<file path="config.mk">
export PLATFORM = ihp-sg13g2
export DESIGN_NAME = gpio_32_top
export DESIGN_NICKNAME = d
export VERILOG_FILES = /design/src/rtl/gpio_32_pkg.sv /design/src/rtl/gpio_debounce.sv /design/src/rtl/gpio_32_top.sv
export SDC_FILE = /design/constraint.sdc
export NUM_CORES = 2
export LEC_CHECK = 0
export BUFFER_PORTS_ARGS = -buffer_cell sg13g2_buf_4
export CAP_MARGIN = 20
export CORE_MARGIN = 22
export CORE_UTILIZATION = 40
export CTS_CLUSTER_DIAMETER = 60
export DETAILED_ROUTE_END_ITERATION = 6
export GPL_ROUTABILITY_DRIVEN = 1
export SETUP_SLACK_MARGIN = 0.3
export SLEW_MARGIN = 10
export SYNTH_ARGS = -nofsm -noshare
export SYNTH_HDL_FRONTEND = slang
export SYNTH_SLANG_ARGS = --single-unit
</file>
<file path="constraint.sdc">
create_clock -name PCLK -period 2.01 [get_ports PCLK]
set_input_delay 0.1005 -clock PCLK [delete_from_list [all_inputs] [get_ports PCLK]]
set_output_delay 0.1005 -clock PCLK [all_outputs]
set_load 0.02 [all_outputs]
</file>
<file path="src/rtl/gpio_32_pkg.sv">
// gpio_32_pkg: shared constants for the 32-pin APB GPIO bank.
//   NUM_GPIO  - number of pins (register map assumes 32)
//   DB_CNT_W  - width of the debounce threshold and per-pin counter
//   ADDR_*    - byte offsets of the eight registers
//   addr_in_range() - true when the upper address bits select the register window
package gpio_32_pkg;

  localparam int NUM_GPIO = 32;
  localparam int DB_CNT_W = 16;

  localparam logic [7:0] ADDR_GPIO_DIR     = 8'h00;
  localparam logic [7:0] ADDR_GPIO_OUT     = 8'h04;
  localparam logic [7:0] ADDR_GPIO_IN      = 8'h08;
  localparam logic [7:0] ADDR_INT_MASK     = 8'h0C;
  localparam logic [7:0] ADDR_INT_STATUS   = 8'h10;
  localparam logic [7:0] ADDR_INT_TYPE     = 8'h14;
  localparam logic [7:0] ADDR_INT_POLARITY = 8'h18;
  localparam logic [7:0] ADDR_DEBOUNCE_CFG = 8'h1C;

  // Offsets 0x00..0x1C live in the window where PADDR[7:5] is zero.
  function automatic logic addr_in_range(input logic [2:0] addr_hi);
    return (addr_hi == 3'b000);
  endfunction

endpackage

</file>
<file path="src/rtl/gpio_debounce.sv">
// gpio_debounce: two-flop synchronizer plus counter-based debounce for one pin.
//   PCLK      - clock
//   PRESETn   - synchronous active-high reset
//   pin_raw   - asynchronous pad input
//   db_thresh - number of consecutive cycles a new level must persist (0 acts as 1)
//   pin_stb   - debounced level
module gpio_debounce
  import gpio_32_pkg::*;
(
  input  logic                PCLK,
  input  logic                PRESETn,
  input  logic                pin_raw,
  input  logic [DB_CNT_W-1:0] db_thresh,
  output logic                pin_stb
);

  logic                meta_r;
  logic                sync_r;
  logic                stb_r;
  logic [DB_CNT_W-1:0] cnt_r;
  logic                thresh_hit_s;

  // Threshold reached; the >= compare lets a lowered threshold take effect mid-count.
  always_comb begin
    thresh_hit_s = 1'b0;
    if (db_thresh == {DB_CNT_W{1'b0}}) begin
      thresh_hit_s = 1'b1;
    end else begin
      thresh_hit_s = (cnt_r >= (db_thresh - {{(DB_CNT_W-1){1'b0}}, 1'b1}));
    end
  end

  // Synchronizer, debounce counter and stable-level register.
  always_ff @(posedge PCLK) begin
    if (PRESETn) begin
      meta_r <= 1'b0;
      sync_r <= 1'b0;
      stb_r  <= 1'b0;
      cnt_r  <= {DB_CNT_W{1'b0}};
    end else begin
      meta_r <= pin_raw;
      sync_r <= meta_r;
      if (sync_r == stb_r) begin
        cnt_r <= {DB_CNT_W{1'b0}};
      end else if (thresh_hit_s) begin
        stb_r <= sync_r;
        cnt_r <= {DB_CNT_W{1'b0}};
      end else begin
        cnt_r <= cnt_r + {{(DB_CNT_W-1){1'b0}}, 1'b1};
      end
    end
  end

  assign pin_stb = stb_r;

endmodule

</file>
<file path="src/rtl/gpio_32_top.sv">
// gpio_32_top: 32-pin GPIO bank on an APB3 slave port.
//   PCLK, PRESETn (sync, active-high)   - clock and reset
//   PSEL/PENABLE/PWRITE/PADDR/PWDATA    - APB request; PRDATA/PREADY/PSLVERR response
//   gpio_in_raw - async pad inputs, debounced per pin into the IN register
//   gpio_out    - OUT register;  gpio_oe - DIR register (1 = drive)
//   gpio_irq    - OR of masked interrupt status
module gpio_32_top
  import gpio_32_pkg::*;
(
  input  logic                PCLK,
  input  logic                PRESETn,
  input  logic                PSEL,
  input  logic                PENABLE,
  input  logic                PWRITE,
  input  logic [7:0]          PADDR,
  input  logic [31:0]         PWDATA,
  output logic [31:0]         PRDATA,
  output logic                PREADY,
  output logic                PSLVERR,
  input  logic [NUM_GPIO-1:0] gpio_in_raw,
  output logic [NUM_GPIO-1:0] gpio_out,
  output logic [NUM_GPIO-1:0] gpio_oe,
  output logic                gpio_irq
);

  logic [31:0]         dir_r;
  logic [31:0]         out_r;
  logic [31:0]         mask_r;
  logic [31:0]         status_r;
  logic [31:0]         type_r;
  logic [31:0]         pol_r;
  logic [31:0]         prev_r;
  logic [DB_CNT_W-1:0] db_cfg_r;
  logic [31:0]         stb_s;
  logic [31:0]         edge_evt_s;
  logic [31:0]         level_evt_s;
  logic [31:0]         evt_s;
  logic [31:0]         clr_s;
  logic [31:0]         prdata_s;
  logic [7:0]          addr_s;
  logic                in_range_s;
  logic                wr_en_s;
  logic                unused_addr_s;

  // Byte-lane bits of the address carry no meaning.
  assign addr_s        = {PADDR[7:2], 2'b00};
  assign unused_addr_s = ^PADDR[1:0];
  assign in_range_s    = addr_in_range(PADDR[7:5]);
  assign wr_en_s       = PSEL & PENABLE & PWRITE & in_range_s;

  for (genvar g = 0; g < NUM_GPIO; g++) begin : g_db
    gpio_debounce u_db (
      .PCLK      (PCLK),
      .PRESETn   (PRESETn),
      .pin_raw   (gpio_in_raw[g]),
      .db_thresh (db_cfg_r),
      .pin_stb   (stb_s[g])
    );
  end

  // Interrupt events per pin, selected by type (1 = edge, 0 = level).
  assign edge_evt_s  = (pol_r & stb_s & ~prev_r) | (~pol_r & ~stb_s & prev_r);
  assign level_evt_s = ~(stb_s ^ pol_r);
  assign evt_s       = (type_r & edge_evt_s) | (~type_r & level_evt_s);

  // W1C clear mask for the current cycle.
  always_comb begin
    clr_s = 32'h0000_0000;
    if (wr_en_s && (addr_s == ADDR_INT_STATUS)) begin
      clr_s = PWDATA;
    end else begin
      clr_s = 32'h0000_0000;
    end
  end

  // Read/write configuration registers; IN and STATUS are not writable here.
  always_ff @(posedge PCLK) begin
    if (PRESETn) begin
      dir_r    <= 32'h0000_0000;
      out_r    <= 32'h0000_0000;
      mask_r   <= 32'h0000_0000;
      type_r   <= 32'h0000_0000;
      pol_r    <= 32'h0000_0000;
      db_cfg_r <= {DB_CNT_W{1'b0}};
    end else if (wr_en_s) begin
      case (addr_s)
        ADDR_GPIO_DIR:     dir_r    <= PWDATA;
        ADDR_GPIO_OUT:     out_r    <= PWDATA;
        ADDR_INT_MASK:     mask_r   <= PWDATA;
        ADDR_INT_TYPE:     type_r   <= PWDATA;
        ADDR_INT_POLARITY: pol_r    <= PWDATA;
        ADDR_DEBOUNCE_CFG: db_cfg_r <= PWDATA[DB_CNT_W-1:0];
        default:           ;
      endcase
    end
  end

  // Interrupt status: a new event outranks a simultaneous clear.
  always_ff @(posedge PCLK) begin
    if (PRESETn) begin
      status_r <= 32'h0000_0000;
      prev_r   <= 32'h0000_0000;
    end else begin
      status_r <= (status_r & ~clr_s) | evt_s;
      prev_r   <= stb_s;
    end
  end

  // Combinational read mux; idle or write cycles return zero.
  always_comb begin
    prdata_s = 32'h0000_0000;
    if (PSEL && !PWRITE && in_range_s) begin
      case (addr_s)
        ADDR_GPIO_DIR:     prdata_s = dir_r;
        ADDR_GPIO_OUT:     prdata_s = out_r;
        ADDR_GPIO_IN:      prdata_s = stb_s;
        ADDR_INT_MASK:     prdata_s = mask_r;
        ADDR_INT_STATUS:   prdata_s = status_r;
        ADDR_INT_TYPE:     prdata_s = type_r;
        ADDR_INT_POLARITY: prdata_s = pol_r;
        ADDR_DEBOUNCE_CFG: prdata_s = {16'h0000, db_cfg_r};
        default:           prdata_s = 32'h0000_0000;
      endcase
    end else begin
      prdata_s = 32'h0000_0000;
    end
  end

  assign PRDATA   = prdata_s;
  assign PREADY   = 1'b1;
  assign PSLVERR  = PSEL & PENABLE & ~in_range_s;
  assign gpio_out = out_r;
  assign gpio_oe  = dir_r;
  assign gpio_irq = |(status_r & mask_r);

endmodule

</file>
Word-level counts from Yosys, hierarchy flattened
Cells that the tools add are included.
Operators by class
  add/sub/neg operators: 33
  multipliers: 0
  div/mod/pow operators: 0
  order comparisons: 32
  equal/unequal tests: 39
  shift-type cells: 0
  muxes and demuxes: 35
  bitwise operators: 55
  reduce and logical (&&, ||, !) cells: 78
Operators with widths (count)
  16-bit by 1-bit adder with 16-bit output (second input constant): 32
  16-bit greater-or-equal comparator: 32
  32-bit AND: 8
  32-bit one-hot mux with 8 select lines: 1
  32-bit NOT: 6
  32-bit bitwise OR: 3
  3-bit OR reduction: 32
  2-bit AND reduction: 38
  32-bit 2-to-1 mux: 2
  1-bit NOT: 33
  1-bit equality test: 32
  1-bit 2-to-1 mux: 32
  32-bit OR reduction: 1
  32-bit XOR: 1
  6-bit by 3-bit equality test with 1-bit output (second input constant): 4
  16-bit logical NOT: 1
  16-bit by 1-bit subtractor with 16-bit output (second input constant): 1
  6-bit by 2-bit equality test with 1-bit output (second input constant): 2
  8-bit logical NOT: 1
  6-bit by 1-bit equality test with 1-bit output (second input constant): 1
  1-bit AND: 4
  1-bit logical AND: 3
  3-bit logical NOT: 1
  1-bit logical NOT: 1
Storage, ports and cells
  flip-flop bits (word level): 848
  latch bits: 0
  memory bits (writable): 0
  ROM bits: 0
  input bits: 77
  output and inout port bits: 99
  logic and storage cells: 408
  memories: 0

Longest topological paths before layout
  depth in word-level cells: 8
  depth in mapped cells: 18

Cells and area by module
From an unflattened synthesis, not the netlist that was laid out.
Second synthesis, totals
  cell total of the unflattened synthesis: 7713
  area, all modules: 115366.7 um^2
Modules (own cells, without submodules)
  gpio_debounce at g_db[0].u_db ...: times used 31, cells each 195, area each 2837.6 um^2, seq. area each 930.8 um^2
  gpio_32_top: times used 1, cells each 1475, area each 24631.5 um^2, seq. area each 11757.3 um^2
  gpio_debounce at g_db[9].u_db: times used 1, cells each 193, area each 2770.5 um^2, seq. area each 930.8 um^2

Least setup slack after synthesis
No wires, ideal clock.
  path kind: reg-to-reg
  start: reg db_cfg_r[0]
  end: reg g_db[5].u_db.cnt_r[15]
  setup time: 0.120 ns
  arrival time: 1.949 ns
  path slack: -0.059 ns
  cell stages (with the launch flop): 18
  buffers on the path: 7
  period minus slack after synthesis: 2.069 ns
  path through: dfrbpq_1 > buf_8 > or4_1 > buf_4 > nor4_2 > nand3_1 > buf_2 > and2_1 > buf_8 > buf_16 > a221oi_1 > o21ai_1 > a21oi_1 > o21ai_1 > or3_1 > buf_8 > buf_8 > nor2_2
On the way
  longest elaborated chain between the ends: 4
  elaborated cells between the ends (all ways): 5
Ends and longest elaborated chain
  from (decl): line gpio_32_top.sv:33  | logic [DB_CNT_W-1:0] db_cfg_r;
  from (signal assigned): line gpio_32_top.sv:84  | db_cfg_r <= {DB_CNT_W{1'b0}};
  from (signal assigned): line gpio_32_top.sv:92  | ADDR_DEBOUNCE_CFG: db_cfg_r <= PWDATA[DB_CNT_W-1:0];
  16-bit by 1-bit subtractor with 16-bit output: line gpio_debounce.sv:29  | thresh_hit_s = (cnt_r >= (db_thresh - {{(DB_CNT_W-1){1'b0}}, 1'b1}));
  16-bit greater-or-equal comparator: line gpio_debounce.sv:29
  1-bit 2-to-1 mux (*): line gpio_debounce.sv:26  | if (db_thresh == {DB_CNT_W{1'b0}}) begin
  3-bit OR reduction (no line) (*)
  to (signal assigned): line gpio_debounce.sv:39  | cnt_r <= {DB_CNT_W{1'b0}};
  to (signal assigned): line gpio_debounce.sv:44  | cnt_r <= {DB_CNT_W{1'b0}};
  to (signal assigned): line gpio_debounce.sv:47  | cnt_r <= {DB_CNT_W{1'b0}};
  to (decl): line gpio_debounce.sv:20  | logic [DB_CNT_W-1:0] cnt_r;
Mark *: on every way between the ends. The rest lies on a longest branch, timed or not.
A chain may end at the register's enable or synchronous reset.

Worst setup path in the final report
  start: reg db_cfg_r[0]
  end: reg g_db[8].u_db.cnt_r[2]
On the way
  longest elaborated chain between the ends: 4
  elaborated cells between the ends (all ways): 5
Ends and longest elaborated chain (line)
  16-bit by 1-bit subtractor with 16-bit output: gpio_debounce.sv:29
  16-bit greater-or-equal comparator: gpio_debounce.sv:29
  1-bit 2-to-1 mux (*): gpio_debounce.sv:26
  3-bit OR reduction (no line) (*)
  to (signal assigned): gpio_debounce.sv:39
  to (signal assigned): gpio_debounce.sv:44
  to (signal assigned): gpio_debounce.sv:47
  to (decl): gpio_debounce.sv:20
Marked as above.

==> run metrics <==
Clock Sink Count=848; CP arrival=2.75 ns; I/O pin total=176; P&R area growth vs syn=26.32%; max-fanout violation count=1; commonest non-fill, non-tap cell in the layout=tiehi; Port-buffer cells=172; H-tree levels=5; Total Neg Setup Slack=-176.81 ns; Die Wd=547.2 um; first-pass GRT wire length=377.8 mm; CP Launch Point=db_cfg_r[0]; r2r endpoint=g_db[8].u_db.cnt_r[2]; crit path buf inv count=10; Slew Limit Fails=0; hold slack=0.2088 ns; WS Path Type=flop to flop; post-synth cell types=37; most frequent cells in the layout=tiehi, dfrbpq_1, nand2_1, buf_1, a21oi_1; Peak VDD IR=12.48 mV; Routed Wire Length=254.3 mm; Tapcells=0; DR vias=52,382; post-synth top area cell=dfrbpq_1; largest net degree at the start of global routing=17; Metal3 wire len=112.5 mm; CTS tree=built; WL Metal2=126.9 mm; CP cell instances=buf_8 > or4_1 > buf_8 > buf_8 > nor4_2 > buf_8 > xnor2_1 > buf_2 > buf_8 > buf_8 > buf_16 > a22oi_1 > nand4_1 > nand3_1 > o21ai_1 > buf_2 > or3_2 > buf_8 > nor2_1; Worst setup endpoint=g_db[8].u_db.cnt_r[2]; Metal4 WL=14.47 mm; post-layout min period=2.450 ns; reg2reg path depth=19; Setup crit start kind=flop; Ys Warns=1; Crit path largest cell delay=0.26 ns; DP HPWL=199.5 mm; core area=251,000 um^2; FILL cells=14,018; synthesized flop and latch total=848; CP delay by family, top=buffers and inverters; max-cap violations=0; Avg WL per Cell=29.53 um; leak pwr=8.570 uW; Mapped Cells=7,149; Initial Util=40.35%; Crit path depth=19; ratio of cells with drive above 1 in the final layout=18.34%; Avg Synthesized Cell Area=14.17 um^2; uppermost routed layer=Metal5; Syn Std Cell Area=101,300 um^2; Root Driver=buf_16; most used cell along the critical path=buf_8; Post-DRT Antenna Nets=0; vias in the first global route=50,919; achievable frequency=408.2 MHz; floorplan row count=132; Nets=8,625; CP max-delay cell=or3_2; initial antenna violation count=1; vias per cell=6.083; Hold WC Path Type=primary input to flop; Num CTS Buffers=177; setup slack after layout=-0.4395 ns; failing checks=max-fanout violations, negative setup slack; max-slew headroom at the worst pin=82.31%; Worst Path Max Fanout=8; CP Capture Type=flop; worst skew pair latency=0.43 ns; Total GRT Usage=10.58%; clk slew on worst S/H paths=0.02 ns; flop-to-flop setup slack=-0.44 ns; Slew @ Worst Pin=0.4435 ns; RSZ-0062 raised after global routing=yes; routability congestion estimate=0.5197; post-route clock skew=0.02119 ns; Synth Flop Type=dfrbpq_1; proportion of synthesized chip area in sequential cells=41.02%; RR Startpoint=db_cfg_r[0]; 1st-pass router iterations=5; Power per Cell Area=348.0 nW/um^2; GR Overflow Total=0; Final Hold Viols=0; DR DRC count=0; top-area cell type share of the netlist area=41.02%; DRT iter0 DRCs=3,863; fin crit share=121.9%; WP data required=2.31 ns; setup violators final=544; die area=299,400 um^2; Die Ht=547.2 um; top post-synthesis cells by area=dfrbpq_1, buf_1, nor2_1, nand2_1, a21oi_1; CTS Buffer Depth=4; status=complete, but fails checks
## state kept, by name (all words and copies together) (netlist names)
signal / flops
g_db.u_db.cnt_r: 512
g_db.u_db.meta_r: 32
g_db.u_db.pin_stb: 32
g_db.u_db.sync_r: 32
gpio_oe: 32
gpio_out: 32
mask_r: 32
pol_r: 32
prev_r: 32
status_r: 32
type_r: 32
db_cfg_r: 16
## worst reg2reg max path, delay by kind of cell (launching register included)
| family | cells | stage delay (ns) |
|---|---|---|
| DFF | 1 | 0.20 |
| buffers and inverters | 10 | 0.98 |
| and+or+nand+nor | 6 | 0.89 |
| xor gates and xnor gates | 1 | 0.09 |
| AOI/OAI and AO/OA | 2 | 0.17 |
## cell usage after synthesis (95+ instances only)
cell type	instances
nand4_1	137
nor2_2	95
nand2_1	715
nand3_1	241
a21oi_1	542
nor2b_1	256
xor2_1	197
nor2_1	748
buf_2	143
xnor2_1	334
a22oi_1	303
a221oi_1	166
nand2b_1	158
inv_1	232
buf_1	834
dfrbpq_1	848
o21ai_1	477
nor3_1	145
## power breakdown
part	internal [uW]	switching, uW	total, uW
Clock	14100	6240	20300
Combinational	463	644	1110
Sequential	23000	85.9	23100
Total	37500	6970	44500
## layer usage
layer   GRT usage, %  vias to the layer above
Metal1             -                    26414
Metal2         25.28                    23823
Metal3         17.18                     2091
Metal4        0.6692                       54
Metal5             0                        -
## stage by stage
stage                     setup WS [ns]  area (um^2)  std cells  utilization [%]  total power, uW
after CTS                       -0.3968       125400       8544            49.98            44500
after floorplan                -0.03221       109200       7997                -            23750
after detailed placement        -0.6234       112300       8133            44.75            24130
after global routing            -0.5679       127900       8610            50.97            45420
after global placement          -0.5898       112300       8133            44.75            24120
final                           -0.4395       128000       8611            50.98            44520
## worst min path at each step
stage	start	endpoint	slack (ns)	depth (start not counted)
floorplan	gpio_in_raw[0]	g_db[0].u_db.meta_r	0.19	1
detailed placement	g_db[12].u_db.meta_r	g_db[12].u_db.sync_r	0.25	1
global route	gpio_in_raw[2]	g_db[2].u_db.meta_r	0.06	3
global placement	g_db[14].u_db.meta_r	g_db[14].u_db.sync_r	0.25	1
CTS	gpio_in_raw[11]	g_db[11].u_db.meta_r	0.02	3
finish	gpio_in_raw[2]	g_db[2].u_db.meta_r	0.21	3
## logic make-up (layout without fill, tap and decap cells)
logic type | Yosys count | in the layout | share of synthesized area [%]
DFF | 848 | 848 | 41.02
and+or+nand+nor | 2836 | 2836 | 24.06
buffers and inverters | 1347 | 1960 | 11.02
xor gates and xnor gates | 531 | 531 | 7.610
other | 1 | 850 | 0.007166
AOI/OAI and AO/OA | 1530 | 1530 | 15.28
muxes | 56 | 56 | 1.003
## repair_timing
| action | in CTS | in global routing |
|---|---|---|
| cloned | 0 | 0 |
| hold buffers | 73 | 0 |
| resized for setup | 321 | 284 |
| setup buffers | 97 | 66 |
| endpoints found under the hold margin | 244 | 0 |
| endpoints found under the setup margin | 556 | 573 |
| pin swaps | 215 | 279 |
## layout make-up
cell class              count  area, um^2  share of cell area (%)
repair buffers           1486       19330                   15.11
tie cells                 849        6162                   4.816
flip-flops and latches    848       41550                   32.47
clock inverters            39       270.3                  0.2113
multi-input cells        4953       50570                   39.52
diodes                      1       5.443                0.004254
clock buffers             202        8793                   6.872
inverters                 233        1270                  0.9926
(Power assumes the default switching activity.)
